The PDK used here is ASAP7 with modified .lib files: the timing, capacitance and power values were changed, while the .lef, .gds and wire RC files are unchanged. All results below are for the modified .lib, and differ from what the original PDK gives.

## src/rtl/sram_bist_pkg.sv

```systemverilog
// Shared types and March C- element tables for the SRAM BIST controller.
// Element tables are indexed directly by state_t so IDLE/DRAIN entries are padding.
package sram_bist_pkg;

  typedef enum logic [2:0] {
    IDLE  = 3'd0,
    M0    = 3'd1,
    M1    = 3'd2,
    M2    = 3'd3,
    M3    = 3'd4,
    M4    = 3'd5,
    M5    = 3'd6,
    DRAIN = 3'd7
  } state_t;

  // Bit n of each table describes the element run in state n.
  // DRAIN is marked "up" so the address counter parks at 0 after M5.
  localparam logic [7:0] ELEM_UP        = 8'b1100_1110;
  localparam logic [7:0] ELEM_HAS_READ  = 8'b0111_1100;
  localparam logic [7:0] ELEM_HAS_WRITE = 8'b0011_1110;
  localparam logic [7:0] ELEM_RD_BG     = 8'b0010_1000;
  localparam logic [7:0] ELEM_WR_BG     = 8'b0001_0100;

  function automatic state_t next_state(state_t s);
    state_t n;
    if (s == DRAIN) begin
      n = IDLE;
    end else begin
      n = state_t'(s + 3'd1);
    end
    return n;
  endfunction

endpackage

```

## src/rtl/sram_bist_ctrl_if.sv

```systemverilog
// Dual-address SRAM port: BIST controller is the master, the SRAM the slave.
interface sram_bist_ctrl_if #(
  parameter int WIDTH = 32,
  parameter int DEPTH = 1024
);

  logic                     mem_wren;
  logic                     mem_rden;
  logic [$clog2(DEPTH)-1:0] mem_wr_addr;
  logic [$clog2(DEPTH)-1:0] mem_rd_addr;
  logic [WIDTH-1:0]         mem_wr_data;
  logic [WIDTH-1:0]         mem_rd_data;

  modport master (
    output mem_wren,
    output mem_rden,
    output mem_wr_addr,
    output mem_rd_addr,
    output mem_wr_data,
    input  mem_rd_data
  );

  modport slave (
    input  mem_wren,
    input  mem_rden,
    input  mem_wr_addr,
    input  mem_rd_addr,
    input  mem_wr_data,
    output mem_rd_data
  );

endinterface

```

## src/rtl/sram_bist_cmp.sv

```systemverilog
// One-cycle read-compare pipeline with a saturating miscompare counter and
// first-failure capture of address, expected word and read word.
module sram_bist_cmp #(
  parameter int WIDTH = 32,
  parameter int AW    = 10,
  parameter int CNT_W = 16
) (
  input  logic             clk,
  input  logic             rst,
  input  logic             clear,
  input  logic             rd_issue,
  input  logic [AW-1:0]    rd_addr,
  input  logic [WIDTH-1:0] rd_exp,
  input  logic [WIDTH-1:0] rd_data,
  output logic [CNT_W-1:0] fail_cnt,
  output logic [AW-1:0]    err_addr,
  output logic [WIDTH-1:0] err_exp,
  output logic [WIDTH-1:0] err_got,
  output logic             no_fail_next
);

  localparam logic [CNT_W-1:0] CNT_MAX = '1;

  logic             chk_q, chk_d;
  logic [AW-1:0]    addr_q, addr_d;
  logic [WIDTH-1:0] exp_q, exp_d;
  logic [CNT_W-1:0] fail_cnt_q, fail_cnt_d;
  logic [AW-1:0]    err_addr_q, err_addr_d;
  logic [WIDTH-1:0] err_exp_q, err_exp_d;
  logic [WIDTH-1:0] err_got_q, err_got_d;
  logic             mismatch;

  // Expected word and address travel one cycle alongside the read so they
  // line up with the registered SRAM data.
  always_comb begin
    chk_d      = rd_issue;
    addr_d     = rd_addr;
    exp_d      = rd_exp;
    fail_cnt_d = fail_cnt_q;
    err_addr_d = err_addr_q;
    err_exp_d  = err_exp_q;
    err_got_d  = err_got_q;
    mismatch   = chk_q && (rd_data != exp_q);

    if (clear) begin
      chk_d      = 1'b0;
      fail_cnt_d = '0;
      err_addr_d = '0;
      err_exp_d  = '0;
      err_got_d  = '0;
    end else if (mismatch) begin
      if (fail_cnt_q != CNT_MAX) begin
        fail_cnt_d = fail_cnt_q + 1'b1;
      end
      if (fail_cnt_q == '0) begin
        err_addr_d = addr_q;
        err_exp_d  = exp_q;
        err_got_d  = rd_data;
      end
    end

    no_fail_next = (fail_cnt_d == '0);
  end

  always_ff @(posedge clk) begin
    if (rst) begin
      chk_q      <= 1'b0;
      addr_q     <= '0;
      exp_q      <= '0;
      fail_cnt_q <= '0;
      err_addr_q <= '0;
      err_exp_q  <= '0;
      err_got_q  <= '0;
    end else begin
      chk_q      <= chk_d;
      addr_q     <= addr_d;
      exp_q      <= exp_d;
      fail_cnt_q <= fail_cnt_d;
      err_addr_q <= err_addr_d;
      err_exp_q  <= err_exp_d;
      err_got_q  <= err_got_d;
    end
  end

  assign fail_cnt = fail_cnt_q;
  assign err_addr = err_addr_q;
  assign err_exp  = err_exp_q;
  assign err_got  = err_got_q;

endmodule

```

## src/rtl/sram_bist_ctrl.sv

```systemverilog
// March C- BIST controller: element FSM and address counter driving the SRAM
// port, with read checking delegated to sram_bist_cmp.
module sram_bist_ctrl
  import sram_bist_pkg::*;
#(
  parameter int WIDTH = 32,
  parameter int DEPTH = 1024,
  parameter int CNT_W = 16
) (
  input  logic                     clk,
  input  logic                     rst,
  input  logic                     start,
  output logic                     busy,
  output logic                     done,
  output logic                     pass,
  output logic [CNT_W-1:0]         fail_cnt,
  output logic [$clog2(DEPTH)-1:0] err_addr,
  output logic [WIDTH-1:0]         err_exp,
  output logic [WIDTH-1:0]         err_got,
  sram_bist_ctrl_if.master         mem
);

  localparam int            AW        = $clog2(DEPTH);
  localparam logic [AW-1:0] LAST_ADDR = AW'(DEPTH - 1);

  state_t          state_q, state_d;
  logic [AW-1:0]   addr_q, addr_d;
  logic            phase_q, phase_d;
  logic            done_q, done_d;
  logic            pass_q, pass_d;

  logic            wren, rden, clear;
  logic [WIDTH-1:0] wr_data, rd_exp;
  logic            elem_up, has_read, has_write, at_end;
  state_t          nxt;
  logic            no_fail_next;

  always_comb begin
    state_d   = state_q;
    addr_d    = addr_q;
    phase_d   = phase_q;
    done_d    = 1'b0;
    pass_d    = pass_q;
    clear     = 1'b0;
    wren      = 1'b0;
    rden      = 1'b0;
    wr_data   = '0;
    rd_exp    = '0;
    elem_up   = ELEM_UP[state_q];
    has_read  = ELEM_HAS_READ[state_q];
    has_write = ELEM_HAS_WRITE[state_q];
    nxt       = next_state(state_q);
    at_end    = elem_up ? (addr_q == LAST_ADDR) : (addr_q == '0);

    case (state_q)
      IDLE: begin
        if (start) begin
          state_d = M0;
          addr_d  = '0;
          phase_d = 1'b0;
          pass_d  = 1'b0;
          clear   = 1'b1;
        end
      end

      DRAIN: begin
        state_d = IDLE;
        done_d  = 1'b1;
        pass_d  = no_fail_next;
      end

      default: begin
        // Read-then-write elements read in phase 0 and write the same
        // address in phase 1, so wren and rden never overlap.
        if (has_read && (!has_write || !phase_q)) begin
          rden   = 1'b1;
          rd_exp = {WIDTH{ELEM_RD_BG[state_q]}};
        end else begin
          wren    = 1'b1;
          wr_data = {WIDTH{ELEM_WR_BG[state_q]}};
        end

        if (has_read && has_write && !phase_q) begin
          phase_d = 1'b1;
        end else begin
          phase_d = 1'b0;
          if (at_end) begin
            state_d = nxt;
            addr_d  = ELEM_UP[nxt] ? '0 : LAST_ADDR;
          end else if (elem_up) begin
            addr_d = addr_q + 1'b1;
          end else begin
            addr_d = addr_q - 1'b1;
          end
        end
      end
    endcase
  end

  always_ff @(posedge clk) begin
    if (rst) begin
      state_q <= IDLE;
      addr_q  <= '0;
      phase_q <= 1'b0;
      done_q  <= 1'b0;
      pass_q  <= 1'b0;
    end else begin
      state_q <= state_d;
      addr_q  <= addr_d;
      phase_q <= phase_d;
      done_q  <= done_d;
      pass_q  <= pass_d;
    end
  end

  sram_bist_cmp #(
    .WIDTH (WIDTH),
    .AW    (AW),
    .CNT_W (CNT_W)
  ) u_cmp (
    .clk          (clk),
    .rst          (rst),
    .clear        (clear),
    .rd_issue     (rden),
    .rd_addr      (addr_q),
    .rd_exp       (rd_exp),
    .rd_data      (mem.mem_rd_data),
    .fail_cnt     (fail_cnt),
    .err_addr     (err_addr),
    .err_exp      (err_exp),
    .err_got      (err_got),
    .no_fail_next (no_fail_next)
  );

  assign busy            = (state_q != IDLE);
  assign done            = done_q;
  assign pass            = pass_q;
  assign mem.mem_wren    = wren;
  assign mem.mem_rden    = rden;
  assign mem.mem_wr_addr = addr_q;
  assign mem.mem_rd_addr = addr_q;
  assign mem.mem_wr_data = wr_data;

endmodule

```

## src/flat_wrapper.sv

```systemverilog
// flat-port wrapper written by rule: the top's interface ports become plain ports
module sram_bist_ctrl_flat import sram_bist_pkg::*;
#(
  parameter int WIDTH = 32,
  parameter int DEPTH = 1024,
  parameter int CNT_W = 16
)
  (clk, rst, start, busy, done, pass, fail_cnt, err_addr, err_exp, err_got, mem_mem_wren, mem_mem_rden, mem_mem_wr_addr, mem_mem_rd_addr, mem_mem_wr_data, mem_mem_rd_data);
  sram_bist_ctrl_if #(.WIDTH(WIDTH), .DEPTH(DEPTH)) mem_i ();
  input  logic clk;
  input  logic rst;
  input  logic start;
  output logic busy;
  output logic done;
  output logic pass;
  output logic [CNT_W-1:0] fail_cnt;
  output logic [$clog2(DEPTH)-1:0] err_addr;
  output logic [WIDTH-1:0] err_exp;
  output logic [WIDTH-1:0] err_got;
  output wire logic [$bits(mem_i.mem_wren)-1:0] mem_mem_wren;
  output wire logic [$bits(mem_i.mem_rden)-1:0] mem_mem_rden;
  output wire logic [$bits(mem_i.mem_wr_addr)-1:0] mem_mem_wr_addr;
  output wire logic [$bits(mem_i.mem_rd_addr)-1:0] mem_mem_rd_addr;
  output wire logic [$bits(mem_i.mem_wr_data)-1:0] mem_mem_wr_data;
  input wire logic [$bits(mem_i.mem_rd_data)-1:0] mem_mem_rd_data;
  assign mem_mem_wren = mem_i.mem_wren;
  assign mem_mem_rden = mem_i.mem_rden;
  assign mem_mem_wr_addr = mem_i.mem_wr_addr;
  assign mem_mem_rd_addr = mem_i.mem_rd_addr;
  assign mem_mem_wr_data = mem_i.mem_wr_data;
  assign mem_i.mem_rd_data = mem_mem_rd_data;
  sram_bist_ctrl #(.WIDTH(WIDTH), .DEPTH(DEPTH), .CNT_W(CNT_W)) u_core (.clk(clk), .rst(rst), .start(start), .busy(busy), .done(done), .pass(pass), .fail_cnt(fail_cnt), .err_addr(err_addr), .err_exp(err_exp), .err_got(err_got), .mem(mem_i));
endmodule
```

## config.mk

```make
export PLATFORM = asap7
export DESIGN_NAME = sram_bist_ctrl_flat
export DESIGN_NICKNAME = d
export VERILOG_FILES = /design/src/rtl/sram_bist_pkg.sv /design/src/rtl/sram_bist_ctrl_if.sv /design/src/rtl/sram_bist_cmp.sv /design/src/rtl/sram_bist_ctrl.sv /design/src/flat_wrapper.sv
export SDC_FILE = /design/constraint.sdc
export NUM_CORES = 1
export LEC_CHECK = 0
export BUFFER_PORTS_ARGS = -buffer_cell BUFx2_ASAP7_75t_R
export CELL_PAD_IN_SITES_DETAIL_PLACEMENT = 0
export CELL_PAD_IN_SITES_GLOBAL_PLACEMENT = 1
export CORE_MARGIN = 1
export CORE_UTILIZATION = 41
export CORNER = TC
export CTS_BUF_LIST = BUFx8_ASAP7_75t_R
export DETAILED_ROUTE_END_ITERATION = 6
export GPL_TIMING_DRIVEN = 1
export HOLD_SLACK_MARGIN = 6.0
export PLACE_DENSITY = 0.88
export SYNTH_ARGS = -nofsm -noshare
export SYNTH_HDL_FRONTEND = slang
export SYNTH_SLANG_ARGS = --single-unit
export TC_NLDM_LIB_FILES = /design/modified/asap7sc7p5t_AO_RVT_TT_nldm_211120.lib /design/modified/asap7sc7p5t_INVBUF_RVT_TT_nldm_220122.lib /design/modified/asap7sc7p5t_OA_RVT_TT_nldm_211120.lib /design/modified/asap7sc7p5t_SIMPLE_RVT_TT_nldm_211120.lib /design/modified/asap7sc7p5t_SEQ_RVT_TT_nldm_220123.lib
```

## constraint.sdc

```tcl
# times in ps, capacitances in fF
create_clock -name clk -period 680 [get_ports clk]
set_input_delay 136 -clock clk [delete_from_list [all_inputs] [get_ports clk]]
set_output_delay 136 -clock clk [all_outputs]
set_load 3 [all_outputs]
```

## asap7_excerpts/config.mk

```make
# Some lines of asap7/config.mk
# The design's config.mk overrides what is set with ?=.
export DONT_USE_CELLS          = *x1p*_ASAP7* *xp*_ASAP7*
export DONT_USE_CELLS          += SDF* ICG*
export IO_PLACER_H             ?= M4
export IO_PLACER_V             ?= M5
export PLACE_DENSITY ?= 0.60
export MIN_ROUTING_LAYER       ?= M2
export MIN_CLK_ROUTING_LAYER   ?= M4
export MAX_ROUTING_LAYER       ?= M7
```

## asap7_excerpts/tech.lef

```lef
# Some lines of asap7/lef/asap7_tech_1x_201209.lef
LAYER M2
  TYPE ROUTING ;
  DIRECTION HORIZONTAL ;
  WIDTH 0.018 ;
  PITCH 0.045 0.036 ;
END M2
LAYER M3
  TYPE ROUTING ;
  DIRECTION VERTICAL ;
  PITCH 0.036 ;
  WIDTH 0.018 ;
END M3
LAYER M4
  TYPE ROUTING ;
  DIRECTION HORIZONTAL ;
  PITCH 0.048 ;
  WIDTH 0.024 ;
END M4
LAYER M5
  TYPE ROUTING ;
  DIRECTION VERTICAL ;
  PITCH 0.048 ;
  WIDTH 0.024 ;
END M5
LAYER M6
  TYPE ROUTING ;
  DIRECTION HORIZONTAL ;
  PITCH 0.064 ;
  WIDTH 0.032 ;
END M6
LAYER M7
  TYPE ROUTING ;
  DIRECTION VERTICAL ;
  PITCH 0.064 ;
  WIDTH 0.032 ;
  TYPE ROUTING ;
  DIRECTION VERTICAL ;
END M7
# Some lines of asap7/lef/asap7sc7p5t_28_R_1x_220121a.lef
SITE asap7sc7p5t
  CLASS CORE ;
  SIZE 0.054 BY 0.270 ;
END asap7sc7p5t
```

## asap7_excerpts/setRC.tcl

```tcl
# Some lines of asap7/setRC.tcl
# kohm/um and fF/um, for estimates until the routed wires are extracted.
set_layer_rc -layer M2 -resistance 4.62311E-02 -capacitance 1.84542E-01
set_layer_rc -layer M3 -resistance 3.63251E-02 -capacitance 1.53955E-01
set_layer_rc -layer M4 -resistance 2.03083E-02 -capacitance 1.89434E-01
set_layer_rc -layer M5 -resistance 1.93005E-02 -capacitance 1.71593E-01
set_layer_rc -layer M6 -resistance 1.18619E-02 -capacitance 1.76146E-01
set_layer_rc -layer M7 -resistance 1.25311E-02 -capacitance 1.47030E-01
set_wire_rc -signal -resistance 3.23151E-02 -capacitance 1.73323E-01
set_wire_rc -clock -resistance 5.13971E-02 -capacitance 1.44549E-01
```

## asap7_excerpts/modified/cells.lib

```liberty
/* modified .lib (not the original values) */
/* Excerpt of the modified library that the flow read. It holds, for a selection of cell families,
   the type with the most total area after synthesis (run 1). It also covers part of the worst setup
   path after synthesis (run 1). Delay tables are given for some arcs of that path, cut to the rows
   and columns near its slews and loads. Where several tables fit an arc's edges, the slowest sets
   its delay; tables that set no delay on this path are left out. The other tables are samples, cut
   to their first index points. All files have the units and conditions of the first. Everything
   else is left out. */
/* /design/modified/asap7sc7p5t_AO_RVT_TT_nldm_211120.lib (modified) */
library (asap7sc7p5t_AO_RVT_TT_nldm_211120) {
  delay_model : table_lookup;
  capacitive_load_unit (1,ff);
  leakage_power_unit : "1pW";
  time_unit : "1ps";
  voltage_unit : "1V";
  nom_voltage : 0.7;
  lu_table_template (delay_template_7x7_x1) {
    variable_1 : input_net_transition;
    variable_2 : total_output_net_capacitance;
  }
  cell (AO21x1_ASAP7_75t_R) {
    area : 0.08748;
    leakage_power () {
      value : 138.32;
    }
    pin (Y) {
      direction : output;
      function : "(A1 * A2) + (B)";
      max_capacitance : 46.08;
    }
    pin (A1) {
      direction : input;
      capacitance : 0.539344;
    }
    pin (A2) {
      direction : input;
      capacitance : 0.552919;
    }
    pin (B) {
      direction : input;
      capacitance : 0.553615;
    }
  }
  cell (AO32x1_ASAP7_75t_R) {
    area : 0.11664;
    pin (Y) {
      direction : output;
      function : "(A1 * A2 * A3) + (B1 * B2)";
      max_capacitance : 46.08;
      timing () {
        related_pin : "A2";
        timing_sense : positive_unate;
        timing_type : combinational;
        when : "(A1 * A3 * B1 * !B2)";
        cell_rise (delay_template_7x7_x1) {
          index_1 ("5, 10, 20");
          index_2 ("0.72, 1.44");
          values ( \
            "24.7809, 28.9143", \
            "26.1597, 30.2965", \
            "28.7949, 32.9269" \
          );
        }
      }
    }
    pin (A1) {
      direction : input;
      capacitance : 0.487327;
    }
    pin (A2) {
      direction : input;
      capacitance : 0.404366;
    }
    pin (A3) {
      direction : input;
      capacitance : 0.451367;
    }
    pin (B1) {
      direction : input;
      capacitance : 0.429759;
    }
    pin (B2) {
      direction : input;
      capacitance : 0.389099;
    }
  }
}
/* /design/modified/asap7sc7p5t_INVBUF_RVT_TT_nldm_220122.lib (modified) */
library (asap7sc7p5t_INVBUF_RVT_TT_nldm_211120) {
  lu_table_template (delay_template_7x7_x1) {
    variable_1 : input_net_transition;
    variable_2 : total_output_net_capacitance;
  }
  power_lut_template (power_template_7x7_x1) {
    variable_1 : input_transition_time;
    variable_2 : total_output_net_capacitance;
  }
  cell (BUFx2_ASAP7_75t_R) {
    area : 0.0729;
    leakage_power () {
      value : 91.4054;
    }
    pin (Y) {
      direction : output;
      function : "A";
      max_capacitance : 92.16;
      timing () {
        related_pin : "A";
        timing_sense : positive_unate;
        timing_type : combinational;
        cell_rise (delay_template_7x7_x1) {
          index_1 ("10, 20, 40, 80");
          index_2 ("1.44, 2.88, 5.76, 11.52, 23.04");
          values ( \
            "25.3772, 29.7792, 38.0304, 53.4505, 84.0424", \
            "29.7583, 34.1901, 42.257, 57.6735, 88.3286", \
            "37.023, 41.5936, 49.7447, 65.227, 95.8036", \
            "46.8672, 51.5739, 59.7841, 75.3497, 105.998" \
          );
        }
      }
      internal_power () {
        related_pin : "A";
        rise_power (power_template_7x7_x1) {
          index_1 ("5, 10, 20");
          index_2 ("1.44, 2.88");
          values ( \
            "0.0938482, 0.0983362", \
            "0.0918799, 0.0959953", \
            "0.0877829, 0.09041" \
          );
        }
      }
    }
    pin (A) {
      direction : input;
      capacitance : 0.432766;
    }
  }
  cell (INVx1_ASAP7_75t_R) {
    area : 0.04374;
    leakage_power () {
      value : 42.9734;
    }
    pin (Y) {
      direction : output;
      function : "!A";
      max_capacitance : 46.08;
      timing () {
        related_pin : "A";
        timing_sense : negative_unate;
        timing_type : combinational;
        cell_rise (delay_template_7x7_x1) {
          index_1 ("5, 10");
          index_2 ("0.72, 1.44, 2.88");
          values ( \
            "12.2257, 17.419, 27.5686", \
            "15.3979, 20.5601, 30.6438" \
          );
        }
      }
    }
    pin (A) {
      direction : input;
      capacitance : 0.42775;
    }
  }
}
/* /design/modified/asap7sc7p5t_OA_RVT_TT_nldm_211120.lib (modified) */
library (asap7sc7p5t_OA_RVT_TT_nldm_211120) {
  lu_table_template (delay_template_7x7_x1) {
    variable_1 : input_net_transition;
    variable_2 : total_output_net_capacitance;
  }
  power_lut_template (power_template_7x7_x1) {
    variable_1 : input_transition_time;
    variable_2 : total_output_net_capacitance;
  }
  cell (OA211x2_ASAP7_75t_R) {
    area : 0.11664;
    leakage_power () {
      value : 166.368;
    }
    pin (Y) {
      direction : output;
      function : "(A1 * B * C) + (A2 * B * C)";
      max_capacitance : 92.16;
      timing () {
        related_pin : "A2";
        timing_sense : positive_unate;
        timing_type : combinational;
        cell_rise (delay_template_7x7_x1) {
          index_1 ("20, 40");
          index_2 ("1.44, 2.88");
          values ( \
            "53.0834, 60.4623", \
            "63.0265, 70.3065" \
          );
        }
      }
      internal_power () {
        related_pin : "C";
        when : "(!A1 * A2 * B)";
        rise_power (power_template_7x7_x1) {
          index_1 ("5, 10");
          index_2 ("1.44, 2.88");
          values ( \
            "0.173328, 0.179022", \
            "0.171513, 0.177335" \
          );
        }
      }
    }
    pin (A1) {
      direction : input;
      capacitance : 0.361188;
    }
    pin (A2) {
      direction : input;
      capacitance : 0.382512;
    }
    pin (B) {
      direction : input;
      capacitance : 0.291421;
    }
    pin (C) {
      direction : input;
      capacitance : 0.299296;
    }
  }
}
/* /design/modified/asap7sc7p5t_SIMPLE_RVT_TT_nldm_211120.lib (modified) */
library (asap7sc7p5t_SIMPLE_RVT_TT_nldm_211120) {
  lu_table_template (delay_template_7x7_x1) {
    variable_1 : input_net_transition;
    variable_2 : total_output_net_capacitance;
  }
  cell (AND3x1_ASAP7_75t_R) {
    area : 0.08748;
    leakage_power () {
      value : 71.5396;
    }
    pin (Y) {
      direction : output;
      function : "(A * B * C)";
      max_capacitance : 46.08;
    }
    pin (A) {
      direction : input;
      capacitance : 0.572062;
    }
    pin (B) {
      direction : input;
      capacitance : 0.536425;
    }
    pin (C) {
      direction : input;
      capacitance : 0.535721;
    }
  }
  cell (AND4x1_ASAP7_75t_R) {
    area : 0.10206;
    pin (Y) {
      direction : output;
      function : "(A * B * C * D)";
      max_capacitance : 46.08;
      timing () {
        related_pin : "D";
        timing_sense : positive_unate;
        timing_type : combinational;
        cell_rise (delay_template_7x7_x1) {
          index_1 ("10, 20");
          index_2 ("0.72, 1.44, 2.88");
          values ( \
            "27.7522, 31.5378, 37.8905", \
            "29.1704, 32.9498, 39.2983" \
          );
        }
      }
    }
    pin (A) {
      direction : input;
      capacitance : 0.576781;
    }
    pin (B) {
      direction : input;
      capacitance : 0.535945;
    }
    pin (C) {
      direction : input;
      capacitance : 0.532825;
    }
    pin (D) {
      direction : input;
      capacitance : 0.550746;
    }
  }
  cell (FAx1_ASAP7_75t_R) {
    area : 0.20412;
    leakage_power () {
      value : 142.167;
    }
    pin (CON) {
      direction : output;
      function : "(!A * !B) + (!A * !CI) + (!B * !CI)";
      max_capacitance : 46.08;
      timing () {
        related_pin : "A";
        timing_sense : negative_unate;
        timing_type : combinational;
        cell_rise (delay_template_7x7_x1) {
          index_1 ("5, 10, 20");
          index_2 ("0.72, 1.44, 2.88");
          values ( \
            "30.8926, 39.9548, 57.9801", \
            "33.4658, 42.6145, 60.6178", \
            "38.0703, 47.2076, 65.2825" \
          );
        }
      }
    }
    pin (SN) {
      direction : output;
      function : "(A * B * !CI) + (A * !B * CI) + (!A * B * CI) + (!A * !B * !CI)";
      max_capacitance : 46.08;
    }
    pin (A) {
      direction : input;
      capacitance : 1.71734;
    }
    pin (B) {
      direction : input;
      capacitance : 1.87691;
    }
    pin (CI) {
      direction : input;
      capacitance : 1.40479;
    }
  }
  cell (NAND2x1_ASAP7_75t_R) {
    area : 0.08748;
    leakage_power () {
      value : 63.8648;
    }
    pin (Y) {
      direction : output;
      function : "(!A) + (!B)";
      max_capacitance : 46.08;
      timing () {
        related_pin : "A";
        timing_sense : negative_unate;
        timing_type : combinational;
        cell_rise (delay_template_7x7_x1) {
          index_1 ("5, 10");
          index_2 ("0.72, 1.44, 2.88");
          values ( \
            "10.1696, 13.0745, 18.7403", \
            "11.8506, 14.8509, 20.4979" \
          );
        }
      }
    }
    pin (A) {
      direction : input;
      capacitance : 0.871361;
    }
    pin (B) {
      direction : input;
      capacitance : 0.871491;
    }
  }
  cell (NOR2x1_ASAP7_75t_R) {
    area : 0.08748;
    leakage_power () {
      value : 85.3453;
    }
    pin (Y) {
      direction : output;
      function : "(!A * !B)";
      max_capacitance : 46.08;
    }
    pin (A) {
      direction : input;
      capacitance : 0.921251;
    }
    pin (B) {
      direction : input;
      capacitance : 0.935806;
    }
  }
  cell (NOR3x1_ASAP7_75t_R) {
    area : 0.16038;
    pin (Y) {
      direction : output;
      function : "(!A * !B * !C)";
      max_capacitance : 46.08;
      timing () {
        related_pin : "C";
        timing_sense : negative_unate;
        timing_type : combinational;
        cell_rise (delay_template_7x7_x1) {
          index_1 ("10, 20");
          index_2 ("0.72, 1.44, 2.88");
          values ( \
            "13.3528, 16.2347, 21.9102", \
            "15.6385, 18.6201, 24.3189" \
          );
        }
      }
    }
    pin (A) {
      direction : input;
      capacitance : 1.21057;
    }
    pin (B) {
      direction : input;
      capacitance : 1.17595;
    }
    pin (C) {
      direction : input;
      capacitance : 1.13638;
    }
  }
  cell (OR3x1_ASAP7_75t_R) {
    area : 0.08748;
    pin (Y) {
      direction : output;
      function : "(A) + (B) + (C)";
      max_capacitance : 46.08;
      timing () {
        related_pin : "B";
        timing_sense : positive_unate;
        timing_type : combinational;
        cell_rise (delay_template_7x7_x1) {
          index_1 ("5, 10, 20, 40");
          index_2 ("0.72, 1.44");
          values ( \
            "15.7719, 19.276", \
            "17.743, 21.2412", \
            "21.1999, 24.7224", \
            "25.9325, 29.4902" \
          );
        }
      }
    }
    pin (A) {
      direction : input;
      capacitance : 0.390396;
    }
    pin (B) {
      direction : input;
      capacitance : 0.365021;
    }
    pin (C) {
      direction : input;
      capacitance : 0.36521;
    }
  }
  cell (OR4x1_ASAP7_75t_R) {
    area : 0.10206;
    leakage_power () {
      value : 62.1788;
    }
    pin (Y) {
      direction : output;
      function : "(A) + (B) + (C) + (D)";
      max_capacitance : 46.08;
      timing () {
        related_pin : "D";
        timing_sense : positive_unate;
        timing_type : combinational;
        cell_fall (delay_template_7x7_x1) {
          index_1 ("5, 10, 20");
          index_2 ("0.72, 1.44");
          values ( \
            "41.8084, 46.4491", \
            "42.9604, 47.5868", \
            "45.0859, 49.736" \
          );
        }
      }
    }
    pin (A) {
      direction : input;
      capacitance : 0.393476;
    }
    pin (B) {
      direction : input;
      capacitance : 0.364224;
    }
    pin (C) {
      direction : input;
      capacitance : 0.361533;
    }
    pin (D) {
      direction : input;
      capacitance : 0.374373;
    }
  }
  cell (XNOR2x2_ASAP7_75t_R) {
    area : 0.16038;
    leakage_power () {
      value : 324.056;
    }
    pin (Y) {
      direction : output;
      function : "(A * B) + (!A * !B)";
      max_capacitance : 92.16;
      timing () {
        related_pin : "A";
        timing_sense : positive_unate;
        timing_type : combinational;
        when : "B";
        cell_rise (delay_template_7x7_x1) {
          index_1 ("5, 10");
          index_2 ("1.44, 2.88");
          values ( \
            "25.9192, 30.2934", \
            "27.2858, 31.6594" \
          );
        }
      }
    }
    pin (A) {
      direction : input;
      capacitance : 0.661405;
    }
    pin (B) {
      direction : input;
      capacitance : 0.639437;
    }
  }
}
/* /design/modified/asap7sc7p5t_SEQ_RVT_TT_nldm_220123.lib (modified) */
library (asap7sc7p5t_SEQ_RVT_TT_nldm_220123) {
  lu_table_template (delay_template_7x7) {
    variable_1 : input_net_transition;
    variable_2 : total_output_net_capacitance;
  }
  power_lut_template (passive_power_template_7x1) {
    variable_1 : input_transition_time;
  }
  cell (DFFHQNx1_ASAP7_75t_R) {
    area : 0.2916;
    leakage_power () {
      value : 153.924;
    }
    pin (QN) {
      direction : output;
      function : "IQN";
      max_capacitance : 46.08;
      timing () {
        related_pin : "CLK";
        timing_sense : non_unate;
        timing_type : rising_edge;
        cell_rise (delay_template_7x7) {
          index_1 ("5, 10, 20");
          index_2 ("0.72, 1.44");
          values ( \
            "64.7021, 71.4267", \
            "67.0836, 73.8158", \
            "71.58, 78.3142" \
          );
        }
      }
    }
    pin (CLK) {
      direction : input;
      capacitance : 0.403526;
      internal_power () {
        when : "(!D * !QN)";
        fall_power (passive_power_template_7x1) {
          index_1 ("5, 10, 20");
          values ( \
            "0.482023, 0.47914, 0.474185" \
          );
        }
      }
    }
    pin (D) {
      direction : input;
      capacitance : 0.474999;
    }
    ff (IQN,IQNN) {
      clocked_on : "CLK";
      next_state : "!D";
    }
  }
}
```

(results with the modified .lib)
; ---- After elaboration in Yosys (flattened, before gate mapping)
; Memory sizes are Yosys's and may differ from the RTL's. A register that Yosys moved wholly into a read port is not among the register bits.
; Cells that the tools add are included.
[op_classes]
addsub = 4
n_lt_le_gt_ge = 2
n_eq_ne = 7
n_mux = 41
bitwise = 2
n_reduce_logical = 22
[ops]
columns = op, n
row1 = 32-bit 2-to-1 mux, 2
row2 = 10-bit 2-to-1 mux, 5
row3 = 16-bit 2-to-1 mux, 3
row4 = 3-bit 2-to-1 mux, 12
row5 = 16-bit logical NOT, 2
row6 = 32-bit != test, 1
row7 = 10-bit case mux with 2 select lines, 1
row8 = 16-bit by 1-bit adder with 16-bit output (second input constant), 1
row9 = 16-bit != test (second input constant), 1
row10 = 1-bit 2-to-1 mux, 15
row11 = 10-bit by 1-bit adder with 10-bit output (second input constant), 1
row12 = 10-bit equality test (second input constant), 1
row13 = 10-bit logical NOT, 1
row14 = 10-bit by 1-bit subtractor with 10-bit output (second input constant), 1
row15 = 3-bit by 4-bit < comparator with 1-bit output (second input constant), 2
row16 = 3-bit case mux with 2 select lines, 1
row17 = 2-bit AND reduction, 3
row18 = 3-bit AND reduction, 2
row19 = 3-bit nonzero test, 2
row20 = 1-bit logical AND, 4
row21 = 2-bit != test (second input constant), 2
row22 = 1-bit case mux with 2 select lines, 2
row23 = 2-bit OR reduction, 2
row24 = 4-bit OR reduction, 1
row25 = other kinds (8), 10
[word_totals]
ff_bits = 86
rom_bits = 48
output_inout_bits = 147
word_cells = 95
memories = 6
[mem_list]
columns = memory, words, word_bits, rd, rd_clocked_by_memory_dff, write_ports, line_no
row1 = (name not given), 8, 1, 1, 0, 0, sram_bist_ctrl.sv:89  ; addr_d = ELEM_UP[nxt] ? '0 : LAST_ADDR;
row2 = (name not given), 8, 1, 1, 1, 0, sram_bist_ctrl.sv:51  ; has_write = ELEM_HAS_WRITE[state_q];
row3 = (name not given), 8, 1, 1, 1, 0, sram_bist_ctrl.sv:49  ; elem_up = ELEM_UP[state_q];
row4 = (name not given), 8, 1, 1, 1, 0, sram_bist_ctrl.sv:77  ; rd_exp = {WIDTH{ELEM_RD_BG[state_q]}};
row5 = (name not given), 8, 1, 1, 1, 0, sram_bist_ctrl.sv:50  ; has_read = ELEM_HAS_READ[state_q];
row6 = (name not given), 8, 1, 1, 1, 0, sram_bist_ctrl.sv:80  ; wr_data = {WIDTH{ELEM_WR_BG[state_q]}};

; ---- Logic depth before layout (Yosys ltp)
; Gate-level depths: netlist (run 1).
[logic_depth]
depth_word = 8
ltp_mapped = 11
depth_no_buf = 8

; ---- Modules after synthesis
; Synthesis (run 1) repeated with hierarchy kept, for this count alone.
[hier_totals]
hier_cells = 976
area_unflattened_um2 = 119.148
[modules_own_cells]
columns = module, n_inst, cells_per_inst, area_each_um2
row1 = sram_bist_cmp, 1, 729, 91.883
row2 = sram_bist_ctrl, 1, 247, 27.265

; ---- Least setup slack after synthesis (run 1)
; Ideal clock, no wire load.
[synth_timing]
path_type = input to register
from = in mem_mem_rd_data[14]
to = reg u_core.u_cmp.err_exp_q[0] (netlist: u_core.u_cmp.err_exp[0])
setup_ps = 25.8
arrival_ps = 489.7
required_ps = 654.2
setup_slack_ps = 164.5
path_stages = 11
path_buffers = 4
path_cell_list = OR4x1 > NOR3x1 > AO32x1 > AND4x1 > OR2x2 > OR3x1 > BUFx2 > BUFx2 > BUFx2 > OA211x2 > BUFx2
[synth_between]
elab_chain_len = 3
[synth_lines]
columns = element, line_no
row1 = from (decl), flat_wrapper.sv:25  ; input wire logic [$bits(mem_i.mem_rd_data)-1:0] mem_mem_rd_data;
row2 = 32-bit != test, sram_bist_cmp.sv:43  ; mismatch = chk_q && (rd_data != exp_q);
row3 = 1-bit logical AND, sram_bist_cmp.sv:43
row4 = 2-bit AND reduction (no line), n/a
row5 = to (signal assigned), sram_bist_cmp.sv:80  ; err_exp_q <= err_exp_d;
row6 = to (decl), sram_bist_cmp.sv:29  ; logic [WIDTH-1:0] err_exp_q, err_exp_d;
; Every way passes these cells.
; A chain may end at the register's enable or synchronous reset.

; ---- Worst setup path in the final report (run 1)
[layout_timing]
from = reg u_core.state_q[1]
to = out mem_mem_wr_data[2]
[layout_between]
elab_chain_len = 3
[layout_lines]
columns = element, line_no
row1 = from (decl), sram_bist_ctrl.sv:26  ; state_t state_q, state_d;
row2 = from (signal assigned), sram_bist_ctrl.sv:108  ; state_q <= state_d;
row3 = 3-bit equality test / 3-bit logical NOT (equally long branches), sram_bist_ctrl.sv:55  ; case (state_q)
row4 = 2-bit OR reduction (no line) (*), n/a
row5 = 32-bit 2-to-1 mux (*), sram_bist_ctrl.sv:55
row6 = to (decl), flat_wrapper.sv:24  ; output wire logic [$bits(mem_i.mem_wr_data)-1:0] mem_mem_wr_data;
; Every way passes the cells marked *; elsewhere a longest branch is shown, timed or not.

; ---- Cells and area after synthesis (run 1), for the excerpt's cell types
[synth_cells_by_type]
columns = cell, n, area_um2
row1 = DFFHQNx1, 91, 26.536
row2 = BUFx2, 157, 11.445
row3 = OA211x2, 50, 5.832
row4 = NAND2x1, 51, 4.461
row5 = INVx1, 101, 4.418
row6 = AO21x1, 33, 2.887
row7 = NOR2x1, 29, 2.537
row8 = OR4x1, 18, 1.837
row9 = OR3x1, 18, 1.575
row10 = NOR3x1, 9, 1.443
row11 = AND3x1, 16, 1.400
row12 = AND4x1, 9, 0.919
row13 = XNOR2x2, 5, 0.802
row14 = AO32x1, 3, 0.350
row15 = FAx1, 1, 0.204
row16 = other types (19), 105, 12.072
row17 = total, 696, 78.717

; ---- Worst setup path after synthesis (run 1), arc by arc
; Ideal clock, no wire load.
[synth_path_start]
path_type = input to register
port_arrival_ps = 136.0
[synth_path_arcs]
columns = cell, pins, edges, input_transition_ps, fanout, load_cap_fF, arc_delay_ps
row1 = OR4x1, D -> Y, fall -> fall, 0.0, 1, 1.14, 43.3
row2 = NOR3x1, C -> Y, fall -> rise, 19.4, 1, 0.40, 14.2
row3 = AO32x1, A2 -> Y, rise -> rise, 17.7, 1, 0.55, 27.2
row4 = AND4x1, D -> Y, rise -> rise, 13.7, 3, 1.21, 30.8
row5 = OR2x2, B -> Y, rise -> rise, 17.2, 3, 1.07, 24.1
row6 = OR3x1, B -> Y, rise -> rise, 11.3, 1, 0.43, 16.8
row7 = BUFx2, A -> Y, rise -> rise, 10.3, 5, 2.16, 27.7
row8 = BUFx2, A -> Y, rise -> rise, 18.4, 10, 6.95, 44.8
row9 = BUFx2, A -> Y, rise -> rise, 45.7, 10, 3.82, 45.7
row10 = OA211x2, A2 -> Y, rise -> rise, 28.9, 1, 0.43, 52.4
row11 = BUFx2, A -> Y, rise -> rise, 19.8, 1, 0.48, 26.7
[synth_capture]
arrival_ps = 489.7
required_ps = 654.2
setup_slack_ps = 164.5

(results with the modified .lib)
==> PnR_summary.wiki, run 1 <==
{| class="wikitable"
! Metric !! Value
|-
| Status || finished clean
|-
| Wire length on M3 || 666 microns
|-
| Stage delay of the slowest cell on the critical path || 121 ps
|-
| Overall die height || 15.9 microns
|-
| Number of synthesis warnings || 1
|-
| CTS Buffer Depth || 2
|-
| Portion of the clock cycle consumed by the worst path in the final layout || 0.809
|-
| Cts-stage hold buffer count || 0
|-
| Number of cells produced by synthesis || 696
|-
| Switching power total || 0.179 mW
|-
| Crit path setup slack, layout || 130 ps
|-
| Post-synthesis cell type count || 34
|-
| Hold_sp || u_core.u_cmp.fail_cnt[15]
|-
| Top-level port count || 182
|-
| Element type at the critical path end || primary output
|-
| Area added between synthesis and finish || 9.19%
|-
| Standard-cell rows || 51
|-
| Tightest Pin Transition || 254 ps
|-
| Pint || 0.256 mW
|-
| Class of the most critical hold timing path || flip-flop to flip-flop
|-
| Critical Path Source Type || flip-flop
|-
| Worst rel slew slack || 0.205
|-
| Tightest hold margin || 80.5 ps
|-
| Via count normalized by instance count || 6.69
|-
| Worst hold endpoint || u_core.u_cmp.fail_cnt[15]
|-
| Worst reg2reg path endpoint || u_core.mem.mem_rd_addr[9]
|-
| Placed Cells incl. Taps || 824
|-
| Pwr dens || 5060 nW/um^2
|-
| # nets final || 769
|-
| Die W || 15.9 microns
|-
| Number of clock sinks seen by CTS || 91
|-
| Cell type with the largest total area after synthesis || DFFHQNx1
|-
| Cell depth of the worst hold path || 1
|-
| Count of port buffers added during placement || 181
|-
| Number of nets produced by synthesis || 732
|-
| Setup repair after global routing missed its margin || false
|-
| Residual antenna-violating net count after detailed routing || 0
|-
| Highest-delay cell along the critical path || DFFHQNx1
|-
| F_max || 1820 MHz
|-
| Number of clock buffers inserted by TritonCTS || 9
|-
| Global-route usage over all layers || 0.0742
|-
| Combinational group share of total power || 0.423
|-
| TritonCTS clock tree || done
|-
| Depth of the worst register-to-register path || 9
|-
| Critical R2R Launch || u_core.mem.mem_rd_addr[4]
|-
| Minimum setup slack after placement || 106 ps
|-
| Effective utilization at floorplan || 0.414
|-
| Number of endpoints failing setup at the final stage || 0
|-
| Detailed placement HPWL || 1.18 mm
|-
| Average instance area after synthesis || 0.113 sq um
|-
| Master cell of the clock root buffer || BUFx8
|-
| M2 wire length || 605 microns
|-
| Finished Layout Cells || 840
|-
| Initial DRC Count || 145
|-
| Synthesis-stage register bit count || 91
|-
| Remaining routing DRC violations || 0
|-
| Required time of the worst setup path || 544 ps
|-
| Sw Share || 0.412
|-
| Highest fanout seen on the critical path || 32
|-
| Setup repair bufs after CTS || 0
|-
| Worst-skew pair later-pin latency || 73 ps
|-
| Leakage dissipation || 67.0 nW
|-
| Maximum vdd ir drop || 0.00114 V
|-
| Clock transition at the registers of the reported paths || 22 ps
|-
| Final critical delay including setup and external delays || 550 ps
|-
| Leading cell types in the layout, fill and taps excluded || BUFx2, INVx1, DFFHQNx1
|-
| Maximum number of pins on one net before global-route repair || 53
|-
| Portion of total power attributed to sequential cells || 0.404
|-
| Max Transition Viols Final || 0
|-
| Overall power after layout || 0.435 mW
|-
| Uppermost layer routed || M5
|-
| # diodes || 0
|-
| Flop2flop setup slack || 154 ps
|-
| Post-CTS sizing || 0
|-
| Predominant post-synthesis flop cell || DFFHQNx1
|-
| Most common library cell in the layout ignoring fill and taps || BUFx2
|-
| Arrival time at the worst endpoint || 414 ps
|-
| First-pass detailed-route iteration total || 4
|-
| FFs w/ async S/R, synth || 0
|-
| Via count of the routed design || 5619
|-
| Per-cell routed wire length || 1.87 microns
|-
| Global-route wire length before repair || 2.43 mm
|-
| Routability-driven placement congestion ratio || 0.544
|-
| Standard cell core area || 190 sq um
|-
| Area contributors post-synth || DFFHQNx1, BUFx2, OA211x2
|-
| Number of global-route vias before repair || 5186
|-
| Number of hold-slack violations in the final timing report || 0
|-
| M4 wire len || 207 microns
|-
| Share of final-layout standard cells stronger than drive strength 1 || 0.408
|-
| Cell Area, Synth || 78.7 sq um
|-
| Proportion of power drawn by the clock network || 0.173
|-
| # fillers || 1047
|-
| Fraction of post-synthesis cell area in the top cell type by area || 0.337
|-
| GRT Residual Overflow || 0
|-
| Worst Skew || 3.94 ps
|-
| CP Class || flip-flop to primary output
|-
| Worst path cell trace || AND3x1 -> INVx1 -> AND3x1 -> AND2x2 -> BUFx2
|-
| Portion of the post-synthesis area used by sequential elements || 0.337
|-
| Routed WL || 1.57 mm
|-
| H-Tree Depth || 3
|-
| Cell occurring most often along the worst timing path || AND3x1
|-
| Maximum capacitance violations || 0
|-
| Die area || 251 sq um
|-
| Final sum of negative setup slack || 0 ps
|}
==> Yosys cell counts, drive strengths merged (16+ instances only) <==
library cell  instances
AND3                 16
OAI21                18
NAND2                51
OR3                  18
DFFHQN               91
OA21                 20
AO21                 33
BUF                 162
OA211                50
INV                 102
NOR2                 29
OR4                  18
==> cells by family (layout without fill, tap and decap cells) <==
kind of cell | after synthesis | in the layout | synth area share
adders and majority gates | 1 | 1 | 0.00259
DFF | 91 | 91 | 0.337
xor gates and xnor gates | 6 | 6 | 0.0122
AOI/OAI and AO/OA | 145 | 145 | 0.208
buffers and inverters | 264 | 306 | 0.208
and+or+nand+nor | 189 | 189 | 0.232
==> critical path, delay by kind of cell (launching register included) <==
kind,cells,cell delay [ps]
buf+inv,2,93
simple gates,3,124
flops,1,121
==> power groups by stage <==
stage | Sequential [mW] | Clock (mW) | Combinational [mW]
3_5_place_dp | 0.181 | 0 | 0.185
2_1_floorplan | 0.169 | 0 | 0.174
3_3_place_gp | 0.181 | 0 | 0.184
5_1_grt | 0.177 | 0.0816 | 0.196
6_report | 0.176 | 0.0753 | 0.184
4_1_cts | 0.175 | 0.0774 | 0.185
==> registers in the layout, summed over array words and instances (netlist names), named ones only <==
| signal | flops |
|---|---|
| u_core.phase_q | 1 |
| u_core.pass | 1 |
| u_core.u_cmp.fail_cnt | 16 |
| u_core.u_cmp.chk_q | 1 |
| u_core.u_cmp.exp_q | 1 |
| u_core.u_cmp.err_got | 32 |
| u_core.u_cmp.addr_q | 10 |
| u_core.u_cmp.err_exp | 1 |
| u_core.state_q | 3 |
| u_core.has_read | 1 |
| u_core.done | 1 |
| u_core.u_cmp.err_addr | 10 |
| u_core.has_write | 1 |
| u_core.elem_up | 1 |
| u_core.mem.mem_rd_addr | 10 |
==> metrics by stage <==
step,util,area [sq um]
after floorplan,-,78.7
after global placement,0.440,83.7
after detailed placement,0.440,83.7
after CTS,0.452,85.9
after global routing,0.452,85.9
final,0.452,85.9
==> metal layers <==
metal | up-vias | global-route usage
M6 | 0 | 0
M1 | 2282 | -
M3 | 386 | 0.132
M2 | 2853 | 0.172
M5 | 0 | 0.0309
M7 | - | 0
M4 | 98 | 0.0315
==> worst max-delay path by stage <==
stage	start	endpoint	slack, ps	cells past startpoint
6_report	u_core.state_q[1]	mem_mem_wr_data[2]	130	5
5_1_grt	u_core.state_q[1]	mem_mem_wr_data[10]	106	5
4_1_cts	u_core.state_q[1]	mem_mem_wr_data[22]	126	5
3_5_place_dp	mem_mem_rd_data[6]	u_core.pass	106	10
3_3_place_gp	mem_mem_rd_data[6]	u_core.pass	106	10
2_1_floorplan	mem_mem_rd_data[14]	u_core.u_cmp.err_exp[0]	165	11
==> final cells by class <==
type | instances | area (sq um) | area share
inverter | 102 | 4.48 | 0.0521
sequential | 91 | 26.5 | 0.309
clock inverter | 7 | 0.700 | 0.00814
timing repair buffer | 188 | 13.9 | 0.161
clock buffer | 9 | 1.57 | 0.0183
multi-input combinational | 341 | 35.8 | 0.417
tap | 102 | 2.97 | 0.0346
Note: power is estimated with default switching activity, not from simulation.
==> run 2, diff against run 1 <==
clock period = 560 ps   (was 680 ps; I/O delays follow)
(results with the modified .lib)
==> run 2 against run 1 <==
Clock skew up 0.14 ps. Worst hold slack better by 1.3 ps. Total power up 23%. Non-clock buffer count rose by 12. Count of clock-buffer cells in the layout stayed put. Global-route usage increased by 0.21 points. Die area did not move. Critical endpoint unchanged.
==> PnR_summary.wiki, run 2 (same netlist as run 1, synthesis figures left out) <==
{| class="wikitable"
! Metric !! Value
|-
| Worst-skew pair later-pin latency || 72 ps (about the same)
|-
| Number of endpoints failing setup at the final stage || 0 (unchanged)
|-
| Top-level port count || 182 (unchanged)
|-
| Worst rel slew slack || 0.209 (+0.00415)
|-
| Via count of the routed design || 5717 (+1.7%)
|-
| Cell occurring most often along the worst timing path || AND3x1
|-
| Standard cell core area || 190 sq um (unchanged)
|-
| Worst hold endpoint || u_core.u_cmp.fail_cnt[15]
|-
| Area added between synthesis and finish || 10.9%
|-
| Highest-delay cell along the critical path || DFFHQNx1
|-
| Critical Path Source Type || flip-flop
|-
| Number of clock buffers inserted by TritonCTS || 9 (unchanged)
|-
| Die W || 15.9 microns (unchanged)
|-
| Die area || 251 sq um (unchanged)
|-
| Arrival time at the worst endpoint || 401 ps (-13 ps)
|-
| Number of hold-slack violations in the final timing report || 0 (unchanged)
|-
| Cts-stage hold buffer count || 0 (unchanged)
|-
| CP Class || flip-flop to primary output
|-
| Count of port buffers added during placement || 181 (unchanged)
|-
| Overall die height || 15.9 microns (unchanged)
|-
| Clock transition at the registers of the reported paths || 22 ps (about the same)
|-
| Share of final-layout standard cells stronger than drive strength 1 || 0.417 (+0.00947)
|-
| Finished Layout Cells || 852 (+1.4%)
|-
| Number of flip-flops under the largest register name || 32 (unchanged)
|-
| First-pass detailed-route iteration total || 4 (unchanged)
|-
| Max Transition Viols Final || 0 (unchanged)
|-
| # diodes || 0 (unchanged)
|-
| Setup repair bufs after CTS || 0 (unchanged)
|-
| Worst Skew || 4.08 ps (+0.135 ps)
|-
| Hold_sp || u_core.u_cmp.fail_cnt[15]
|-
| Final critical delay including setup and external delays || 513 ps
|-
| Critical R2R Launch || u_core.u_cmp.exp_q[0]
|-
| Number of clock sinks seen by CTS || 91 (unchanged)
|-
| Via count normalized by instance count || 6.71 (+0.31%)
|-
| Leakage dissipation || 68.6 nW (+2.4%)
|-
| Master cell of the clock root buffer || BUFx8
|-
| Remaining routing DRC violations || 0 (unchanged)
|-
| Maximum vdd ir drop || 0.00140 V (+23%)
|-
| Required time of the worst setup path || 448 ps (-96 ps)
|-
| Detailed placement HPWL || 1.21 mm (+2.4%)
|-
| Per-cell routed wire length || 1.88 microns (+0.66%)
|-
| Cell depth of the worst hold path || 1 (unchanged)
|-
| Stage delay of the slowest cell on the critical path || 115 ps (-6 ps)
|-
| TritonCTS clock tree || done
|-
| Initial DRC Count || 145 (unchanged)
|-
| CTS Buffer Depth || 2 (unchanged)
|-
| Residual antenna-violating net count after detailed routing || 0 (unchanged)
|-
| Global-route wire length before repair || 2.51 mm (+3.1%)
|-
| Number of global-route vias before repair || 5268 (+1.6%)
|-
| Tightest Pin Transition || 253 ps (-1.33 ps)
|-
| Worst reg2reg path endpoint || u_core.pass
|-
| Pwr dens || 6150 nW/um^2 (+22%)
|-
| Maximum number of pins on one net before global-route repair || 48 (-9.4%)
|-
| F_max || 1950 MHz
|-
| Global-route usage over all layers || 0.0763 (+0.00207)
|-
| # fillers || 1030 (-1.6%)
|-
| Worst path top cell family by delay || simple AND/OR/NAND/NOR gates
|-
| Overall power after layout || 0.537 mW (+23%)
|-
| Routability-driven placement congestion ratio || 0.535 (-1.7%)
|-
| Status || finished clean
|-
| Setup repair after global routing missed its margin || false
|-
| Most common library cell in the layout ignoring fill and taps || BUFx2
|-
| Post-CTS sizing || 0 (unchanged)
|-
| Flop2flop setup slack || 61 ps (-93 ps)
|-
| Final sum of negative setup slack || 0 ps (unchanged)
|-
| # nets final || 781 (+1.6%)
|-
| Standard-cell rows || 51 (unchanged)
|-
| Portion of the clock cycle consumed by the worst path in the final layout || 0.917
|-
| GRT Residual Overflow || 0 (unchanged)
|-
| Depth of the worst register-to-register path || 9 (unchanged)
|-
| Highest fanout seen on the critical path || 32 (unchanged)
|-
| Worst path cell trace || AND3x1 -> INVx1 -> AND3x1 -> AND2x2 -> BUFx2
|-
| Total stage count of the critical path || 5 (unchanged)
|-
| Element type at the critical path end || primary output
|-
| Placed Cells incl. Taps || 836 (+1.5%)
|-
| H-Tree Depth || 3 (unchanged)
|-
| Effective utilization at floorplan || 0.414 (unchanged)
|-
| Routed WL || 1.60 mm (+2.1%)
|-
| Class of the most critical hold timing path || flip-flop to flip-flop
|-
| Leading cell types in the layout, fill and taps excluded || BUFx2, INVx1, DFFHQNx1
|-
| Maximum capacitance violations || 0 (unchanged)
|-
| Buffering stage count on the worst path with inverters included || 2 (unchanged)
|}
[run 2: cell types whose count changed in the layout (fill, tap and decap cells not counted), sizes merged]
| cell | change |
|---|---|
| BUF | +12 |
| CKINVDC | +1 |
| INV | -1 |
[run 2: final cells by class]
class                           count  area (sq um)  area share
Clock inverter                      7          1.01      0.0115
Inverter                          102          4.48      0.0513
Tap cell                          102          2.97      0.0341
Timing Repair Buffer              200          14.9       0.171
Multi-Input combinational cell    341          35.8       0.410
Clock buffer                        9          1.57      0.0180
Sequential cell                    91          26.5       0.304
[run 2: worst max-delay path by stage]
stage                                   startpoint             endpoint  slack (ps)
after floorplan           u_core.u_cmp.fail_cnt[0]          u_core.pass          66
after global placement          mem_mem_rd_data[6]          u_core.pass          19
after detailed placement        mem_mem_rd_data[6]          u_core.pass          18
after CTS                        u_core.state_q[0]  mem_mem_wr_data[18]          44
after global routing             u_core.state_q[0]  mem_mem_wr_data[17]          25
final                            u_core.state_q[0]   mem_mem_wr_data[2]          47
[run 2: routing by layer]
| layer | vias to the layer above | wire length [microns] | global-route usage |
|---|---|---|---|
| M3 | 364 | 690 | 0.137 |
| M4 | 93 | 198 | 0.0273 |
| M2 | 2954 | 630 | 0.183 |
| M5 | 0 | 85 | 0.0279 |
| M1 | 2306 | - | - |
| M7 | - | 0 | 0 |
| M6 | 0 | 0 | 0 |
[run 2: where the power goes]
part / switching, mW / internal [mW] / total, mW
logic: 0.145 / 0.0890 / 0.234
registers: 0.0155 / 0.191 / 0.206
clock network: 0.0621 / 0.0338 / 0.0959
[run 2: worst register-to-register path: cells and delay by family, from the launching register on]
kind / cells / stage delay, ps
buffers and inverters: 2 / 114
DFF: 1 / 74
and+or+nand+nor: 3 / 146
AOI/OAI and AO/OA: 4 / 149
[run 2: through the flow]
stage                     utilization  area, sq um  hold slack, ps  worst slack, ps
after floorplan                     -         78.7            74.7             65.6
after global placement          0.445         84.7            80.9             19.1
after detailed placement        0.445         84.7            81.0             18.0
after CTS                       0.459         87.3            81.2             43.9
after global routing            0.459         87.3            83.9             24.9
final                           0.459         87.3            81.9             46.5
==> run 3, diff against run 2 <==
clock period = 550 ps   (was 560 ps; I/O delays follow)
(results with the modified .lib)
==> run 3 against run 2 <==
Wire length rose by 0.12%. Combinational power up 2%. Total power increased by 1.8%. Register-to-register slack worse by 18 ps. Non-clock buffer count rose by 2. Core utilization is 0.077 points lower. Clock power grew 2.4%. Setup slack got worse by 12 ps. Critical path type unchanged. Largest power group unchanged. Highest routed layer unchanged.
==> PnR_summary.wiki, run 3 (same netlist as run 1, synthesis figures left out) <==
{| class="wikitable"
! Metric !! Value
|-
| Status || finished clean
|-
| Count of port buffers added during placement || 181 (unchanged)
|-
| Number of endpoints failing setup at the final stage || 0 (unchanged)
|-
| Required time of the worst setup path || 440 ps (-8 ps)
|-
| Per-cell routed wire length || 1.88 microns (-0.11%)
|-
| Worst Skew || 5.34 ps (+1.26 ps)
|-
| Overall die height || 15.9 microns (unchanged)
|-
| H-Tree Depth || 3 (unchanged)
|-
| Number of global-route vias before repair || 5108 (-3.0%)
|-
| Global-route wire length before repair || 2.43 mm (-3.0%)
|-
| Critical Path Source Type || flip-flop
|-
| Worst rel slew slack || 0.214 (+0.00492)
|-
| Final sum of negative setup slack || 0 ps (unchanged)
|-
| Effective utilization at floorplan || 0.414 (unchanged)
|-
| Portion of the clock cycle consumed by the worst path in the final layout || 0.938
|-
| Top-level port count || 182 (unchanged)
|-
| # fillers || 997 (-3.2%)
|-
| Finished Core Util || 0.458 (-0.000766)
|-
| F_max || 1940 MHz
|-
| Number of flip-flops under the largest register name || 32 (unchanged)
|-
| Die area || 251 sq um (unchanged)
|-
| Remaining routing DRC violations || 0 (unchanged)
|-
| Pwr dens || 6270 nW/um^2 (+1.9%)
|-
| Post-CTS sizing || 0 (unchanged)
|-
| Global-route usage over all layers || 0.0749 (-0.00134)
|-
| Number of clock sinks seen by CTS || 91 (unchanged)
|-
| Element type at the critical path end || primary output
|-
| Maximum capacitance violations || 0 (unchanged)
|-
| Via count normalized by instance count || 6.71 (about the same)
|-
| CP Class || flip-flop to primary output
|-
| Max Transition Viols Final || 0 (unchanged)
|-
| Routed WL || 1.61 mm (+0.12%)
|-
| CTS Buffer Depth || 2 (unchanged)
|-
| Most common library cell in the layout ignoring fill and taps || BUFx2
|-
| Finished Layout Cells || 854 (+0.23%)
|-
| Number of clock buffers inserted by TritonCTS || 9 (unchanged)
|-
| Standard-cell rows || 51 (unchanged)
|-
| Via count of the routed design || 5727 (+0.17%)
|-
| Final critical delay including setup and external delays || 516 ps
|-
| Share of final-layout standard cells stronger than drive strength 1 || 0.420 (+0.00288)
|-
| Leakage dissipation || 69.1 nW (+0.70%)
|-
| Setup repair after global routing missed its margin || false
|-
| Cts-stage hold buffer count || 0 (unchanged)
|-
| Residual antenna-violating net count after detailed routing || 0 (unchanged)
|-
| M2 wire length || 628 microns (-0.32%)
|-
| Overall power after layout || 0.546 mW (+1.8%)
|-
| Die W || 15.9 microns (unchanged)
|-
| Routability-driven placement congestion ratio || 0.542 (+1.2%)
|-
| Area added between synthesis and finish || 10.7%
|-
| Setup repair bufs after CTS || 0 (unchanged)
|-
| Standard cell core area || 190 sq um (unchanged)
|-
| Worst-skew pair later-pin latency || 75 ps (+3 ps)
|-
| First-pass detailed-route iteration total || 3 (-1)
|-
| Arrival time at the worst endpoint || 406 ps (+4 ps)
|-
| M4 wire len || 212 microns (+7.1%)
|-
| Clock transition at the registers of the reported paths || 22 ps (about the same)
|-
| Maximum vdd ir drop || 0.00155 V (+11%)
|-
| Detailed placement HPWL || 1.21 mm (-0.49%)
|-
| # diodes || 0 (unchanged)
|-
| TritonCTS clock tree || done
|-
| Leading cell types in the layout, fill and taps excluded || BUFx2, INVx1, DFFHQNx1
|-
| # nets final || 783 (+0.26%)
|-
| Master cell of the clock root buffer || BUFx8
|-
| Class of the most critical hold timing path || flip-flop to flip-flop
|-
| Placed Cells incl. Taps || 838 (+0.24%)
|-
| Initial DRC Count || 169 (+17%)
|-
| Number of hold-slack violations in the final timing report || 0 (unchanged)
|-
| GRT Residual Overflow || 0 (unchanged)
|-
| Wire length on M3 || 676 microns (-2.0%)
|-
| Maximum number of pins on one net before global-route repair || 48 (unchanged)
|-
| Tightest Pin Transition || 251 ps (-1.58 ps)
|-
| Flop2flop setup slack || 43 ps (-18 ps)
|-
| Highest fanout seen on the critical path || 32 (unchanged)
|}
## run 3: cell count changes in the layout (fill, tap and decap cells not counted)
cell and change:
INVx5 -1, BUFx6f +1, INVx3 +2, BUFx3 +1
CKINVDCx5p33 -2, INVx8 +1, INVx1 -1, INVx6 +1
## run 3: critical path, stage by stage, from the launching register on
cell	delay (ps)
DFFHQNx1	116
AND3x1	57
INVx1	41
AND3x1	24
AND2x2	40
BUFx2	50
## run 3: report_power, final
| part | total, mW | switching (mW) | internal [mW] |
|---|---|---|---|
| sequential | 0.210 | 0.0156 | 0.194 |
| combinational | 0.238 | 0.147 | 0.0906 |
| clock | 0.0982 | 0.0635 | 0.0346 |
| total | 0.546 | 0.227 | 0.320 |
## run 3: routing by layer
metal  GRT usage  share of wire  vias up
M4        0.0326           0.13       99
M6             0              0        0
M3         0.131           0.42      388
M7             0              0        -
M5        0.0301          0.055        0
M2         0.177           0.39     2930
M1             -              -     2310
## run 3: per-stage QoR
| stage | setup slack, ps | hold slack, ps | area (sq um) |
|---|---|---|---|
| after floorplan | 55.6 | 74.7 | 78.7 |
| after global placement | 11.5 | 82.3 | 85.0 |
| after detailed placement | 12.3 | 80.4 | 85.0 |
| after CTS | 32.8 | 81.0 | 87.2 |
| after global routing | 14.2 | 82.8 | 87.2 |
| final | 34.3 | 81.9 | 87.2 |
## run 3: worst paths after layout
kind | start | endpoint | cells past startpoint
min | u_core.u_cmp.fail_cnt[15] | u_core.u_cmp.fail_cnt[15] | 1
max reg2reg | u_core.u_cmp.exp_q[0] | u_core.pass | 9
max | u_core.state_q[0] | mem_mem_wr_data[14] | 5
min reg2reg | u_core.u_cmp.fail_cnt[15] | u_core.u_cmp.fail_cnt[15] | 1
## run 3: layout make-up
cell class,count,area (sq um),share of cell area
flip-flops and latches,91,26.5,0.304
repair buffers,202,15.1,0.174
clock buffers,9,1.57,0.0181
well taps,102,2.97,0.0341
clock inverters,7,0.627,0.00719
multi-input cells,341,35.8,0.411
inverters,102,4.48,0.0514
